## src/rtl/pc_pkg.sv

```systemverilog
// Shared types for the fetch-stage program counter: operation encoding and
// the fixed-priority control decode.
package pc_pkg;

  typedef enum logic [2:0] {
    PC_HOLD,
    PC_INC,
    PC_LOAD,
    PC_CALL,
    PC_RET
  } pc_op_e;

  // call > ret > loadPC > incPC > hold
  function automatic pc_op_e pc_decode(input logic call, input logic ret,
                                       input logic load_pc, input logic inc_pc);
    if (call)         return PC_CALL;
    else if (ret)     return PC_RET;
    else if (load_pc) return PC_LOAD;
    else if (inc_pc)  return PC_INC;
    else              return PC_HOLD;
  endfunction

endpackage

```

## src/rtl/lifo_stack.sv

```systemverilog
// Return-address LIFO. Reset clears only the pointer; storage keeps stale data.
// Push when full and pop when empty are ignored.
module lifo_stack #(
  parameter  int WIDTH = 12,
  parameter  int DEPTH = 4,
  localparam int CW    = $clog2(DEPTH + 1)
) (
  input  logic             clk,
  input  logic             reset,
  input  logic             push,
  input  logic             pop,
  input  logic [WIDTH-1:0] push_data,
  output logic [WIDTH-1:0] top,
  output logic [CW-1:0]    count,
  output logic             full,
  output logic             empty
);

  logic [WIDTH-1:0] mem_q [DEPTH];
  logic [WIDTH-1:0] mem_d [DEPTH];
  logic [CW-1:0]    count_q, count_d;

  assign count = count_q;
  assign full  = (count_q == CW'(DEPTH));
  assign empty = (count_q == '0);

  always_comb begin
    count_d = count_q;
    mem_d   = mem_q;
    if (push && !full) begin
      count_d = count_q + CW'(1);
      for (int i = 0; i < DEPTH; i++)
        if (CW'(i) == count_q) mem_d[i] = push_data;
    end else if (pop && !empty) begin
      count_d = count_q - CW'(1);
    end
  end

  // Reads as zero when empty so the output never exposes stale storage.
  always_comb begin
    top = '0;
    for (int i = 0; i < DEPTH; i++)
      if (!empty && CW'(i) == count_q - CW'(1)) top = mem_q[i];
  end

  always_ff @(posedge clk) begin
    if (reset) count_q <= '0;
    else       count_q <= count_d;
  end

  always_ff @(posedge clk) begin
    mem_q <= mem_d;
  end

endmodule

```

## src/rtl/program_counter_stack.sv

```systemverilog
// Fetch-stage program counter with a hardware return-address stack and
// sticky overflow/underflow reporting.
module program_counter_stack
  import pc_pkg::*;
#(
  parameter int          ADDR_W     = 12,
  parameter int          DEPTH      = 4,
  parameter logic [ADDR_W-1:0] RESET_ADDR = '0
) (
  input  logic                       clk,
  input  logic                       reset,
  input  logic [ADDR_W-1:0]          addressIn,
  input  logic                       incPC,
  input  logic                       loadPC,
  input  logic                       call,
  input  logic                       ret,
  input  logic                       clearErr,
  output logic [ADDR_W-1:0]          addressOut,
  output logic [ADDR_W-1:0]          topOfStack,
  output logic [$clog2(DEPTH+1)-1:0] stackCount,
  output logic                       stackFull,
  output logic                       stackEmpty,
  output logic                       overflow,
  output logic                       underflow
);

  pc_op_e            op;
  logic [ADDR_W-1:0] pc_q, pc_d, pc_inc;
  logic              ovf_q, ovf_d, unf_q, unf_d;
  logic              push, pop;

  assign op         = pc_decode(call, ret, loadPC, incPC);
  assign pc_inc     = pc_q + ADDR_W'(1);
  assign addressOut = pc_q;
  assign overflow   = ovf_q;
  assign underflow  = unf_q;

  always_comb begin
    pc_d  = pc_q;
    push  = 1'b0;
    pop   = 1'b0;
    // A new error in the same cycle as clearErr leaves the flag set.
    ovf_d = ovf_q & ~clearErr;
    unf_d = unf_q & ~clearErr;
    unique case (op)
      PC_INC:  pc_d = pc_inc;
      PC_LOAD: pc_d = addressIn;
      PC_CALL:
        if (stackFull) ovf_d = 1'b1;
        else begin
          push = 1'b1;
          pc_d = addressIn;
        end
      PC_RET:
        if (stackEmpty) unf_d = 1'b1;
        else begin
          pop  = 1'b1;
          pc_d = topOfStack;
        end
      default: pc_d = pc_q;
    endcase
  end

  always_ff @(posedge clk) begin
    if (reset) begin
      pc_q  <= RESET_ADDR;
      ovf_q <= 1'b0;
      unf_q <= 1'b0;
    end else begin
      pc_q  <= pc_d;
      ovf_q <= ovf_d;
      unf_q <= unf_d;
    end
  end

  lifo_stack #(
    .WIDTH (ADDR_W),
    .DEPTH (DEPTH)
  ) u_ras (
    .clk       (clk),
    .reset     (reset),
    .push      (push),
    .pop       (pop),
    .push_data (pc_inc),
    .top       (topOfStack),
    .count     (stackCount),
    .full      (stackFull),
    .empty     (stackEmpty)
  );

endmodule

```

## config.mk

```make
export PLATFORM = asap7
export DESIGN_NAME = program_counter_stack
export DESIGN_NICKNAME = d
export VERILOG_FILES = /design/src/rtl/pc_pkg.sv /design/src/rtl/lifo_stack.sv /design/src/rtl/program_counter_stack.sv
export SDC_FILE = /design/constraint.sdc
export NUM_CORES = 1
export LEC_CHECK = 0
export BUFFER_PORTS_ARGS = -buffer_cell BUFx2_ASAP7_75t_R
export CORE_MARGIN = 1
export CORE_UTILIZATION = 58
export CORNER = TC
export DETAILED_ROUTE_END_ITERATION = 7
export PLACE_DENSITY = 0.85
export SLEW_MARGIN = 20
export SYNTH_ARGS = -nofsm -noshare
export SYNTH_HDL_FRONTEND = slang
export SYNTH_SLANG_ARGS = --single-unit
export TNS_END_PERCENT = 50
```

## constraint.sdc

```tcl
# times in ps, capacitances in fF
create_clock -name clk -period 317 [get_ports clk]
set_input_delay 47.55 -clock clk [delete_from_list [all_inputs] [get_ports clk]]
set_output_delay 47.55 -clock clk [all_outputs]
set_load 2 [all_outputs]
```

[Word level (Yosys, flattened, before mapping)]
Index checks and enable logic that the tools add are counted.
Cells by class
  bitwise operators: 3
  equality and inequality tests: 13
  reduce and logical (&&, ||, !) cells: 17
  mux-type cells: 21
  add/subtract/negate cells: 3
Operator list (count)
  $mux 12: 6
  $pmux 12 s4: 1
  $add 12x1->12 const B: 1
  $eq 2x3->1 const A: 4
  $mux 3: 4
  $mux 1: 9
  $reduce_and 2->1: 4
  $eq 1x3->1 const A: 2
  $eq 3x2->1 const B: 2
  $eq 3x3->1 const B: 2
  $logic_and 1x1->1: 6
  $logic_not 3->1: 2
  $ne 2x2->1 const B: 2
  $reduce_bool 4->1: 1
  $add 3x1->3 const B: 1
  $eq 3x1->1 const B: 1
  $reduce_and 3->1: 1
  $sub 3x1->3 const B: 1
  $and 1x1->1: 2
  $logic_not 1->1: 2
  $mux 2: 1
  $reduce_bool 2->1: 1
  $not 1->1: 1
Word-level totals
  logic and storage cells: 65
  register bits: 65
  bits of input ports: 19
  output and inout port bits: 31

[Logic depth before layout (Yosys ltp)]
Gate-level depths: netlist (run 1).
  depth after elaboration: 9
  mapped depth: 8
  depth with buffers taken out: 6

[By module]
Synthesis (run 1) repeated with hierarchy kept, for this count alone.
Second synthesis, totals
  cells, all modules: 371
  area, all modules: 49.441 µm²
Modules (own cells, without submodules)
  lifo_stack: cells an instance 244, area each 34.161 µm², instances 1, sequential area each 14.872 µm²
  program_counter_stack: cells an instance 127, area each 15.280 µm², instances 1, sequential area each 4.082 µm²

[Worst setup path after synthesis (run 1)]
Ideal clock, no wire load.
  path kind: flip-flop to flip-flop
  start: register u_ras.count_q[2] (netlist: u_ras.count[2])
  end: register pc_q[4] (netlist: addressOut[4])
  library setup time: 19.7 ps
  data required time: 297.3 ps
  buffers on the path: 2
  data arrival time: 256.4 ps
  path slack: 40.9 ps
  cell stages (with the launch flop): 8
  clock period less this slack: 276.1 ps
  cell sequence: DFFHQNx1 -> INVx1 -> AND3x1 -> AO221x1 -> BUFx3 -> BUFx3 -> AO21x1 -> OA31x2
On the way
  word-level cells in the longest chain between the ends: 9
  elaborated cells between the ends (all ways): 21
  classes of those cells: add/sub (1); eq/ne (6); mux (6); reduce/logical (8)
RTL lines
  start: declaration: line lifo_stack.sv:21  | logic [CW-1:0] count_q, count_d;
  start signal: assignment: line lifo_stack.sv:48  | else count_q <= count_d;
  $sub 3x1->3 / $logic_not 3->1 (equally long branches): line lifo_stack.sv:43, lifo_stack.sv:25
  $logic_not 3->1 / $logic_not 1->1 (equally long branches): line lifo_stack.sv:43  | if (!empty && CW'(i) == count_q - CW'(1)) top = mem_q[i];
  $logic_and 1x1->1: line lifo_stack.sv:43
  $mux 12 (4 in a row): line lifo_stack.sv:43
  $mux 12: line program_counter_stack.sv:55  | if (stackEmpty) unf_d = 1'b1;
  $pmux 12 s4: line program_counter_stack.sv:45  | unique case (op)
  end signal: assignment: line program_counter_stack.sv:70  | pc_q <= pc_d;
  end: declaration: line program_counter_stack.sv:28  | logic [ADDR_W-1:0] pc_q, pc_d, pc_inc;
Several ways; a longest one is shown, not always the timed one. The select of a mux whose other input is x is not followed.
A chain may end at the register's enable or synchronous reset.

[Worst setup path in the final report (run 1)]
  start: register u_ras.count_q[1] (netlist: u_ras.count[1])
  end: output topOfStack[10]
On the way
  word-level cells in the longest chain between the ends: 7
  elaborated cells between the ends (all ways): 15
  classes of those cells: add/sub (1); eq/ne (3); mux (4); reduce/logical (7)
RTL lines
  $sub 3x1->3 / $logic_not 3->1 (equally long branches): line lifo_stack.sv:43, lifo_stack.sv:25
  $logic_not 3->1 / $logic_not 1->1 (equally long branches): line lifo_stack.sv:43
  $logic_and 1x1->1: line lifo_stack.sv:43
  $mux 12 (3 in a row): line lifo_stack.sv:43
  $mux 12 *: line lifo_stack.sv:43
  end: declaration: line program_counter_stack.sv:19  | output logic [ADDR_W-1:0] topOfStack,
Mark *: on every way between the ends. The rest lies on a longest branch, timed or not.

==> qor.csv, run 1 <==
stage,metric,value,unit
run_status,status,finished with violations,
run_status,violations,negative setup slack,
die,die_w,11.36,um
synth,synthArstFlopShare,0,%
setup_path,slowest_delay,70,ps
power_and_ir_drop,p_leak,0.05608,uW
die,die-area,129.1,sq um
setup_path,crit_buf_inv,3,
synth,synthCells,403,
hold_path,hold_end,addressOut[1]$_SDFFE_PP0P_,
setup_path,path_max_fanout,6,
power_and_ir_drop,peakVddDrop,4195,uV
setup_path,reg2reg_depth,8,
sta,slew_headroom,65.83,%
finish,layout_common_cells,"64 x DFFHQNx1, 50 x BUFx2, 48 x AO21x1",
sta,fin_crit,333.6,ps
synth,syn_area,50.86,sq um
setup_path,start_kind,flop,
synth,synth.largest_area_cell,DFFHQNx1,
hold_path,hold_class,input pin to flop,
detailed_routing,wl_per_cell,2.051,um
placement,port_buffers,49,
die,start_util,59.64,%
sta,worst_pin_slew,109.4,ps
die,die_h,11.36,um
synth,yosys_warnings,1,
cts,cts_tree,done,
setup_path,path_cells,BUFx6f -> AND2x4 -> NAND2x2 -> INVx3 -> AO221x1 -> BUFx3,
finish,layout.nets,491,
sta,fin_crit_sh,105.2,%
global_route,grt_max_degree,28,
finish,final_layout_size_suffix_gt1_share,38.99,%
setup_path,worst_r2r_startpoint,u_ras.count[1]$_SDFFE_PP0P_,
setup_path,path_delay_family,flip-flops,
die,core,85.26,sq um
die,rows,34,
cts,htreeDepth,3,
power_and_ir_drop,p_per_area,13880,nW/um^2
setup_path,r2r-end,addressOut[3]$_SDFFE_PP0P_,
detailed_routing,dr.pass1.iters,4,
sta,worst_slack,-16.59,ps
cts,hold_buffers,0,
detailed_routing,drc,0,
setup_path,worstSetupPathType,flop to output pin,
sta,rsz0062_at_grt,true,
detailed_routing,routed_wl,1118,um
cts,cts_root_buf,BUFx2,
detailed_routing,avgViaCountPerCell,7.240,
sta,skew,7.619,ps
global_route,track_usage,10.40,%
cts,numCtsBuffers,9,
finish,synthToLayoutAreaGrowth,17.89,%
setup_path,worst-r2r-setup-slack,20,ps
placement,place_congestion,0.5806,
cts,clk_path_buf_depth,2,
detailed_routing,vias,3946,
hold_path,min_path_cells,3,
die,io_pins,50,
global_route,grt_overflow_total,0,
cts,clk_pin_slew,36,ps
finish,num_antenna_cells,0,
sta,drv_slew,0,
setup_path,crit_required,269,ps
sta,setup_viol_count_final,12,
setup_path,end_kind,output pin,
cts,insertion_delay,66,ps
synth,synth_top_area_share,37.27,%
hold_path,hp-start,addressIn[1],
sta,max_freq,2.998,GHz
sta,fin_setup_tns,-137.0,ps
synth,netlist_top_cells_area,"DFFHQNx1 37%, AO21x1 8.3%, NOR2x1 7.2%",
placement,dp.final_hpwl,779.3,um
detailed_routing,ant_nets,0,
synth,synth_seq_cells,65,
sta,final_hold_viol_count,0,
global_route,grt_pass1_vias,3456,
global_route,grt_pass1_wl,1682,um
setup_path,worstPathArrival,286,ps
synth,ys.flop_type,DFFHQNx1,
synth,syn_nets,422,
synth,ys_seq_area_share,37.27,%
finish,nFillCells,380,
finish,final_common_cell,DFFHQNx1,
run,drv_cap,0,
finish,final_core_util,70.31,%
detailed_routing,drtIter0Drc,106,
synth,postSynthAreaPerCell,0.1262,sq um
cts,cts.sinks,65,
setup_path,crit_slowest_cell,DFFHQNx1,
synth,ys_types,37,
==> sequential cells by signal, indices dropped and copies added (netlist names) <==
signal / count
u_ras.mem_q: 48
addressOut: 12
overflow: 1
u_ras.count: 3
underflow: 1
==> stage by stage <==
| step | power, uW | setup WS, ps | instances | instance area, sq um | hold WS [ps] |
|---|---|---|---|---|---|
| finish | 832.4 | -16.59 | 545 | 59.95 | 7.486 |
| floorplan | 615.6 | 40.86 | 403 | 50.86 | 49.45 |
| detailed placement | 653.1 | 32.61 | 505 | 55.19 | 52.77 |
| global placement | 649.6 | 36.02 | 505 | 55.19 | 51.06 |
| CTS | 822.3 | -18.55 | 530 | 58.25 | 7.324 |
| global route | 856.0 | -26.99 | 545 | 59.95 | 1.189 |
==> logic make-up after synthesis <==
| group | Yosys count | synth area share (%) |
|---|---|---|
| AOI/OAI and AO/OA | 123 | 27.12 |
| DFF | 65 | 37.27 |
| xor gates and xnor gates | 9 | 2.924 |
| buffers and inverters | 75 | 9.232 |
| and+or+nand+nor | 131 | 23.45 |
==> what timing repair did <==
item	in CTS	in global routing
pin swaps	14	6
endpoints found under the hold margin	0	0
cloned	1	1
resized for setup	27	8
setup buffers	8	14
endpoints found under the setup margin	12	12
==> worst max path at each step <==
| stage | from | to | cells after the start |
|---|---|---|---|
| finish | u_ras.count[1]$_SDFFE_PP0P_ | topOfStack[10] | 6 |
| global route | u_ras.count[1]$_SDFFE_PP0P_ | topOfStack[10] | 6 |
| CTS | u_ras.count[2]$_SDFFE_PP0P_ | topOfStack[0] | 5 |
| detailed placement | u_ras.count[0]$_SDFFE_PP0P_ | topOfStack[3] | 6 |
| global placement | addressOut[1]$_SDFFE_PP0P_ | u_ras.mem_q[35]$_DFFE_PP_ | 5 |
| floorplan | u_ras.count[2]$_SDFFE_PP0P_ | addressOut[4]$_SDFFE_PP0P_ | 7 |
==> cell usage after synthesis, types with 2 or more instances <==
library cell,count
NAND2x1,12
AOI21x1,8
OAI21x1,9
AND3x1,13
BUFx3,6
NOR2x1,42
OR3x1,7
AO221x1,12
OR5x1,3
OR4x2,2
BUFx4f,2
OR4x1,5
XNOR2x1,3
BUFx6f,4
OAI22x1,5
OA21x2,16
OA31x2,4
DFFHQNx1,65
OR2x2,12
AOI221x1,2
INVx1,43
AO32x1,11
BUFx2,18
XNOR2x2,5
AND2x2,24
OA211x2,6
AO21x1,48
AND4x1,7
==> worst min-delay path, cell delays in order <==
cell and delay [ps]:
BUFx2 16, AOI221x1 13, AOI221x1 14
==> routing by layer <==
| metal | up-vias | wire length (um) | global-route usage [%] |
|---|---|---|---|
| M7 | - | 0 | 0 |
| M6 | 0 | 0 | 0 |
| M5 | 0 | 37 | 3.344 |
| M4 | 48 | 151 | 2.427 |
| M3 | 323 | 514 | 19.62 |
| M2 | 2057 | 415 | 25.49 |
| M1 | 1518 | - | - |
==> area by class of cell <==
type,count,area (sq um),area share [%]
clock inverter,5,0.4228,0.7053
timing repair buffer,88,7.771,12.96
tap,68,1.983,3.307
sequential,65,18.97,31.64
inverter,45,2.158,3.599
clock buffer,11,1.210,2.018
multi-input combinational,263,27.44,45.77
==> report_power, final <==
group | switching, uW | internal [uW]
Clock | 95.4 | 73.1
Combinational | 117 | 136
Sequential | 51.1 | 360
Power figures use the tool's default switching activity.
==> inputs of run 2 (changes only) <==
- BUFFER_PORTS_ARGS: -buffer_cell BUFx2_ASAP7_75t_R -> -buffer_cell BUFx4_ASAP7_75t_R
- CORE_UTILIZATION: 58 -> 40
- PLACE_DENSITY: 0.85 -> 0.64
==> run 2 against run 1 <==
Effect of this change:
- cell area is 4.4% higher
- critical path type unchanged
- largest cell class unchanged
- utilization is 20 points lower
- clock skew is 2.8 ps lower
- the run still ends with negative setup slack unresolved
- first-iteration DRC count is 31% lower
==> qor.csv, run 2 (synthesis gave the netlist of run 1 again) <==
stage,metric,value,unit,change
placement,place_congestion,0.5600,,-3.5%
setup_path,end_kind,output pin,,
setup_path,worst_r2r_startpoint,u_ras.count[0]$_SDFFE_PP0P_,,
power_and_ir_drop,p_leak,0.06088,uW,+8.6%
detailed_routing,drtIter0Drc,73,,-31%
setup_path,worstPathArrival,282,ps,-4 ps
finish,final_layout_size_suffix_gt1_share,39.54,%,+0.55 points
detailed_routing,avgViaCountPerCell,6.995,,-3.4%
global_route,grt_pass1_vias,3543,,+2.5%
detailed_routing,ant_nets,0,,unchanged
cts,cts_root_buf,BUFx4,,
setup_path,worstSetupPathType,flop to output pin,,
cts,clk_pin_slew,23,ps,-13 ps
setup_path,path_max_fanout,7,,+1
detailed_routing,vias,3917,,-0.73%
detailed_routing,wl_m2,480,um,+16%
sta,max_freq,3.032,GHz,+1.2%
run_status,violations,negative setup slack,,
die,core,124.3,sq um,+46%
finish,layout_common_cells,"63 x DFFHQNx1, 48 x AO21x1, 46 x BUFx4",,
hold_path,min_path_cells,2,,-1
hold_path,hold_class,input pin to flop,,
placement,port_buffers,49,,unchanged
global_route,track_usage,8.231,%,-2.2 points
hold_path,hp-start,reset,,
global_route,grt_max_degree,24,,-14%
die,rows,41,,+21%
setup_path,path_cells,BUFx6f -> INVx6 -> BUFx12f -> AND4x1 -> AO221x1 -> BUFx4f,,
finish,final_core_util,50.33,%,-20 points
setup_path,crit_slowest_cell,DFFHQNx2,,
finish,num_antenna_cells,0,,unchanged
cts,htreeDepth,3,,unchanged
sta,worst_pin_slew,109.1,ps,-0.2460 ps
global_route,grt_overflow_total,0,,unchanged
cts,hold_buffers,0,,unchanged
die,die-area,176.2,sq um,+36%
sta,fin_crit_sh,104.0,%,-1.2 points
cts,clk_path_buf_depth,2,,unchanged
die,io_pins,50,,unchanged
setup_path,worst-r2r-setup-slack,10,ps,-10 ps
sta,drv_slew,0,,unchanged
detailed_routing,routed_wl,1191,um,+6.5%
finish,largest_register_ff_count,48,,unchanged
finish,layout.nets,493,,+0.41%
hold_path,hold_end,addressOut[1]$_SDFFE_PP0P_,,
run_status,status,finished with violations,,
cts,insertion_delay,63,ps,-3 ps
die,die_w,13.28,um,+17%
power_and_ir_drop,peakVddDrop,6258,uV,+49%
power_and_ir_drop,p_per_area,13790,nW/um^2,-0.65%
setup_path,r2r-end,addressOut[7]$_SDFFE_PP0P_,,
sta,slew_headroom,65.90,%,+0.077 points
die,start_util,40.90,%,-19 points
detailed_routing,dr.pass1.iters,4,,unchanged
placement,numPlacedInstances,522,,+3.4%
placement,dp.final_hpwl,868,um,+11%
detailed_routing,m4_length,102,um,-32%
sta,rsz0062_at_grt,true,,
finish,synthToLayoutAreaGrowth,23.05,%,
cts,numCtsBuffers,9,,unchanged
setup_path,reg2reg_depth,7,,-1
sta,fin_crit,329.8,ps,-3.822 ps
die,die_h,13.28,um,+17%
sta,final_hold_viol_count,0,,unchanged
cts,cts.sinks,65,,unchanged
setup_path,crit_required,269,ps,about the same
placement,place_ws,22.60,ps,-10.00 ps
global_route,grt_pass1_wl,1824,um,+8.4%
sta,worst_slack,-12.77,ps,+3.822 ps
sta,setup_viol_count_final,12,,unchanged
finish,stdcell_count,560,,+2.8%
run,drv_cap,0,,unchanged
detailed_routing,wl_per_cell,2.127,um,+3.7%
setup_path,slowest_delay,74,ps,+5 ps
detailed_routing,wl_m3,571,um,+11%
detailed_routing,drc,0,,unchanged
sta,skew,4.811,ps,-2.808 ps
cts,cts_tree,done,,
setup_path,start_kind,flop,,
finish,top_register,u_ras.mem_q,,
finish,final_common_cell,DFFHQNx1,,
[run 2: cell types whose count changed in the layout (fill, tap and decap cells not counted), moves of 2 or more]
cell	change
BUFx4f	+3
INVx3	-3
BUFx6f	+8
INVx5	-2
BUFx10	+3
BUFx3	-7
BUFx2	-48
BUFx4	+46
[run 2: repair_timing]
item / 4_1_cts / 5_1_grt
setup endpoints to repair: 12 / 12
pin swaps: 23 / 16
setup buffers: 17 / 4
resized for setup: 39 / 4
gates cloned: 1 / 1
[run 2: routing by layer]
metal	part of all wire [%]	global-route usage (%)	vias to the layer above
M1	-	-	1522
M2	40	19.14	2126
M3	48	15.97	231
M4	8.6	2.305	38
M5	3.1	2.899	0
M6	0	0	0
M7	0	0	-
[run 2: worst max-delay path: cells and delay by family (launching register included)]
family	cells	cell delay [ps]
AO/OA/AOI/OAI	1	26
buffers and inverters	4	87
flip-flops	1	74
AND/OR/NAND/NOR	1	29
[run 2: stage by stage]
stage | TNS [ps] | area, sq um | total power (uW) | hold WS (ps)
6_report | -98.80 | 62.58 | 863.2 | 14.89
5_1_grt | -199.0 | 62.58 | 889.2 | 12.28
4_1_cts | -86.37 | 62.04 | 860.5 | 14.38
3_5_place_dp | 0 | 57.40 | 666.4 | 51.43
3_3_place_gp | 0 | 57.40 | 665.1 | 51.54
2_1_floorplan | 0 | 50.86 | 615.6 | 49.45
[run 2: worst max-delay path by stage]
stage | startpoint | end | slack [ps] | cells past startpoint
CTS | u_ras.count[0]$_SDFFE_PP0P_ | topOfStack[11] | -11 | 5
floorplan | u_ras.count[2]$_SDFFE_PP0P_ | addressOut[4]$_SDFFE_PP0P_ | 41 | 7
detailed placement | ret | addressOut[7]$_SDFFE_PP0P_ | 23 | 7
finish | u_ras.count[1]$_SDFFE_PP0P_ | topOfStack[11] | -13 | 6
global placement | ret | addressOut[7]$_SDFFE_PP0P_ | 23 | 7
global route | u_ras.count[1]$_SDFFE_PP0P_ | topOfStack[10] | -22 | 6
[run 2: area by class of cell]
type	instances	area, sq um
Clock buffer	14	1.677
Clock inverter	1	0.07290
Fill cell	627	61.76
Inverter	45	2.114
Multi-Input combinational cell	263	27.50
Sequential cell	65	18.98
Tap cell	82	2.391
Timing Repair Buffer	90	9.842
[run 2: power breakdown]
group          switching (uW)  leakage (uW)  internal, uW
Clock                    83.6       0.00221          97.7
Combinational             119        0.0438           152
Sequential               49.8        0.0149           361
Total                     252        0.0609           611
==> inputs of run 3 (changes only) <==
- PLACE_DENSITY: 0.64 -> not set
- RECOVER_POWER: not set -> 25
==> run 3 against run 2 <==
Effect of this change:
- the flow still finishes with violations (negative setup slack)
- non-clock buffer count is 1 lower
- routed wire length is 1.1% lower
- largest cell class unchanged
- largest power group unchanged
- via count is 1.4% lower
- register-to-register slack better by 17 ps
==> qor.csv, run 3 (synthesis gave the netlist of run 1 again) <==
stage,metric,value,unit,change
detailed_routing,wl_per_cell,2.107,um,-0.91%
sta,fin_crit,330.0,ps,+0.2117 ps
detailed_routing,wl_m3,551,um,-3.5%
global_route,grt_max_degree,26,,+8.3%
global_route,grt_pass1_vias,3561,,+0.51%
finish,num_antenna_cells,0,,unchanged
setup_path,path_max_fanout,6,,-1
sta,worst_pin_slew,115.5,ps,+6.426 ps
finish,stdcell_count,559,,-0.18%
cts,htreeDepth,3,,unchanged
setup_path,slowest_delay,74,ps,about the same
sta,max_freq,3.031,GHz,about the same
finish,final_layout_size_suffix_gt1_share,38.78,%,-0.76 points
die,die-area,176.2,sq um,unchanged
detailed_routing,wl_m2,508,um,+5.8%
finish,layout_common_cells,"64 x DFFHQNx1, 48 x AO21x1, 45 x BUFx4",,
cts,insertion_delay,63,ps,about the same
setup_path,end_kind,output pin,,
sta,slew_headroom,63.90,%,-2.0 points
detailed_routing,m4_length,82,um,-20%
setup_path,cp_num_cells,6,,unchanged
sta,rsz0062_at_grt,true,,
setup_path,r2r-end,addressOut[3]$_SDFFE_PP0P_,,
detailed_routing,drc,0,,unchanged
hold_path,hold_end,addressOut[1]$_SDFFE_PP0P_,,
setup_path,path_cells,BUFx6f -> BUFx6f -> AO21x1 -> AO32x1 -> OR2x2 -> BUFx6f,,
sta,fin_setup_tns,-115.6,ps,-16.77 ps
global_route,grt_overflow_total,0,,unchanged
finish,top_register,u_ras.mem_q,,
power_and_ir_drop,p_leak,0.05992,uW,-1.6%
hold_path,min_path_cells,2,,unchanged
run_status,status,finished with violations,,
cts,clk_pin_slew,22,ps,about the same
setup_path,crit_buf_inv,3,,-1
sta,drv_slew,0,,unchanged
setup_path,worstPathArrival,282,ps,about the same
cts,cts_tree,done,,
finish,synthToLayoutAreaGrowth,22.25,%,
setup_path,reg2reg_depth,7,,unchanged
power_and_ir_drop,p_total,857.7,uW,-0.63%
cts,cts.sinks,65,,unchanged
finish,final_common_cell,DFFHQNx1,,
die,core,124.3,sq um,unchanged
sta,skew,3.958,ps,-0.8539 ps
run,drv_cap,0,,unchanged
setup_path,worstSetupPathType,flop to output pin,,
die,start_util,40.90,%,unchanged
placement,place_congestion,0.5568,,-0.57%
hold_path,hold_class,input pin to flop,,
sta,final_hold_viol_count,0,,unchanged
setup_path,worst_r2r_startpoint,u_ras.count[0]$_SDFFE_PP0P_,,
detailed_routing,dr.pass1.iters,4,,unchanged
setup_path,crit_path_frequent_cell,BUFx6f,,
setup_path,start_kind,flop,,
cts,hold_buffers,0,,unchanged
sta,fin_crit_sh,104.1,%,about the same
detailed_routing,avgViaCountPerCell,6.912,,-1.2%
finish,largest_register_ff_count,48,,unchanged
hold_path,hp-start,reset,,
global_route,track_usage,8.228,%,about the same
cts,cts_root_buf,BUFx4,,
die,die_h,13.28,um,unchanged
detailed_routing,ant_nets,0,,unchanged
placement,dp.final_hpwl,864.6,um,-0.39%
detailed_routing,routed_wl,1178,um,-1.1%
die,rows,41,,unchanged
sta,setup_viol_count_final,12,,unchanged
global_route,grt_pass1_wl,1829,um,+0.27%
detailed_routing,vias,3864,,-1.4%
setup_path,crit_required,269,ps,about the same
setup_path,path_delay_family,flip-flops,,
finish,layout.nets,492,,-0.20%
setup_path,crit_slowest_cell,DFFHQNx2,,
die,io_pins,50,,unchanged
cts,numCtsBuffers,9,,unchanged
setup_path,worst-r2r-setup-slack,27,ps,+17 ps
detailed_routing,drtIter0Drc,96,,+32%
placement,port_buffers,49,,unchanged
placement,numPlacedInstances,525,,+0.57%
power_and_ir_drop,p_per_area,13800,nW/um^2,about the same
sta,hold_slack,17.36,ps,+2.468 ps
power_and_ir_drop,peakVddDrop,5806,uV,-7.2%
run_status,violations,negative setup slack,,
cts,clk_path_buf_depth,2,,unchanged
die,die_w,13.28,um,unchanged
sta,worst_slack,-12.98,ps,-0.2117 ps
run 3: cell types whose count changed in the layout (fill, tap and decap cells not counted), sizes merged:
cell,before,now
BUF,104,103
run 3: layer usage:
metal	share of wire, %	up-vias	GRT usage [%]
M3	47	210	15.58
M4	7.0	46	2.193
M1	-	1518	-
M7	0	-	0
M2	43	2090	19.93
M6	0	0	0
M5	3.0	0	2.621
run 3: repair_timing:
item                       CTS  global route
setup buffers               16             2
pin swaps                   24             5
cloned                       1             0
setup endpoints to repair   12            13
gates resized for setup     36             1
run 3: through the flow:
stage	instance area (sq um)	setup WS, ps	utilization [%]
finish	62.17	-12.98	50.00
detailed placement	57.78	28.79	46.47
global placement	57.78	30.06	46.47
CTS	62.07	-12.18	49.92
floorplan	50.86	40.86	-
global route	62.17	-21.31	50.00
run 3: worst max-delay path by stage:
stage | startpoint | endpoint
4_1_cts | u_ras.count[1]$_SDFFE_PP0P_ | topOfStack[0]
5_1_grt | u_ras.count[1]$_SDFFE_PP0P_ | topOfStack[0]
2_1_floorplan | u_ras.count[2]$_SDFFE_PP0P_ | addressOut[4]$_SDFFE_PP0P_
3_5_place_dp | u_ras.count[1]$_SDFFE_PP0P_ | topOfStack[5]
3_3_place_gp | u_ras.count[1]$_SDFFE_PP0P_ | topOfStack[5]
6_report | u_ras.count[1]$_SDFFE_PP0P_ | topOfStack[0]
run 3: final cells by class:
type | count | area [sq um]
Fill cell | 656 | 62.17
Multi-Input combinational cell | 263 | 27.43
Sequential cell | 65 | 18.97
Timing Repair Buffer | 89 | 9.579
Tap cell | 82 | 2.391
Inverter | 45 | 2.100
Clock buffer | 14 | 1.633
Clock inverter | 1 | 0.07290
run 3: power by group:
group          switching (uW)  internal, uW  total [uW]
clock network            85.6          92.9         179
registers                49.7           361         411
logic                     118           150         269
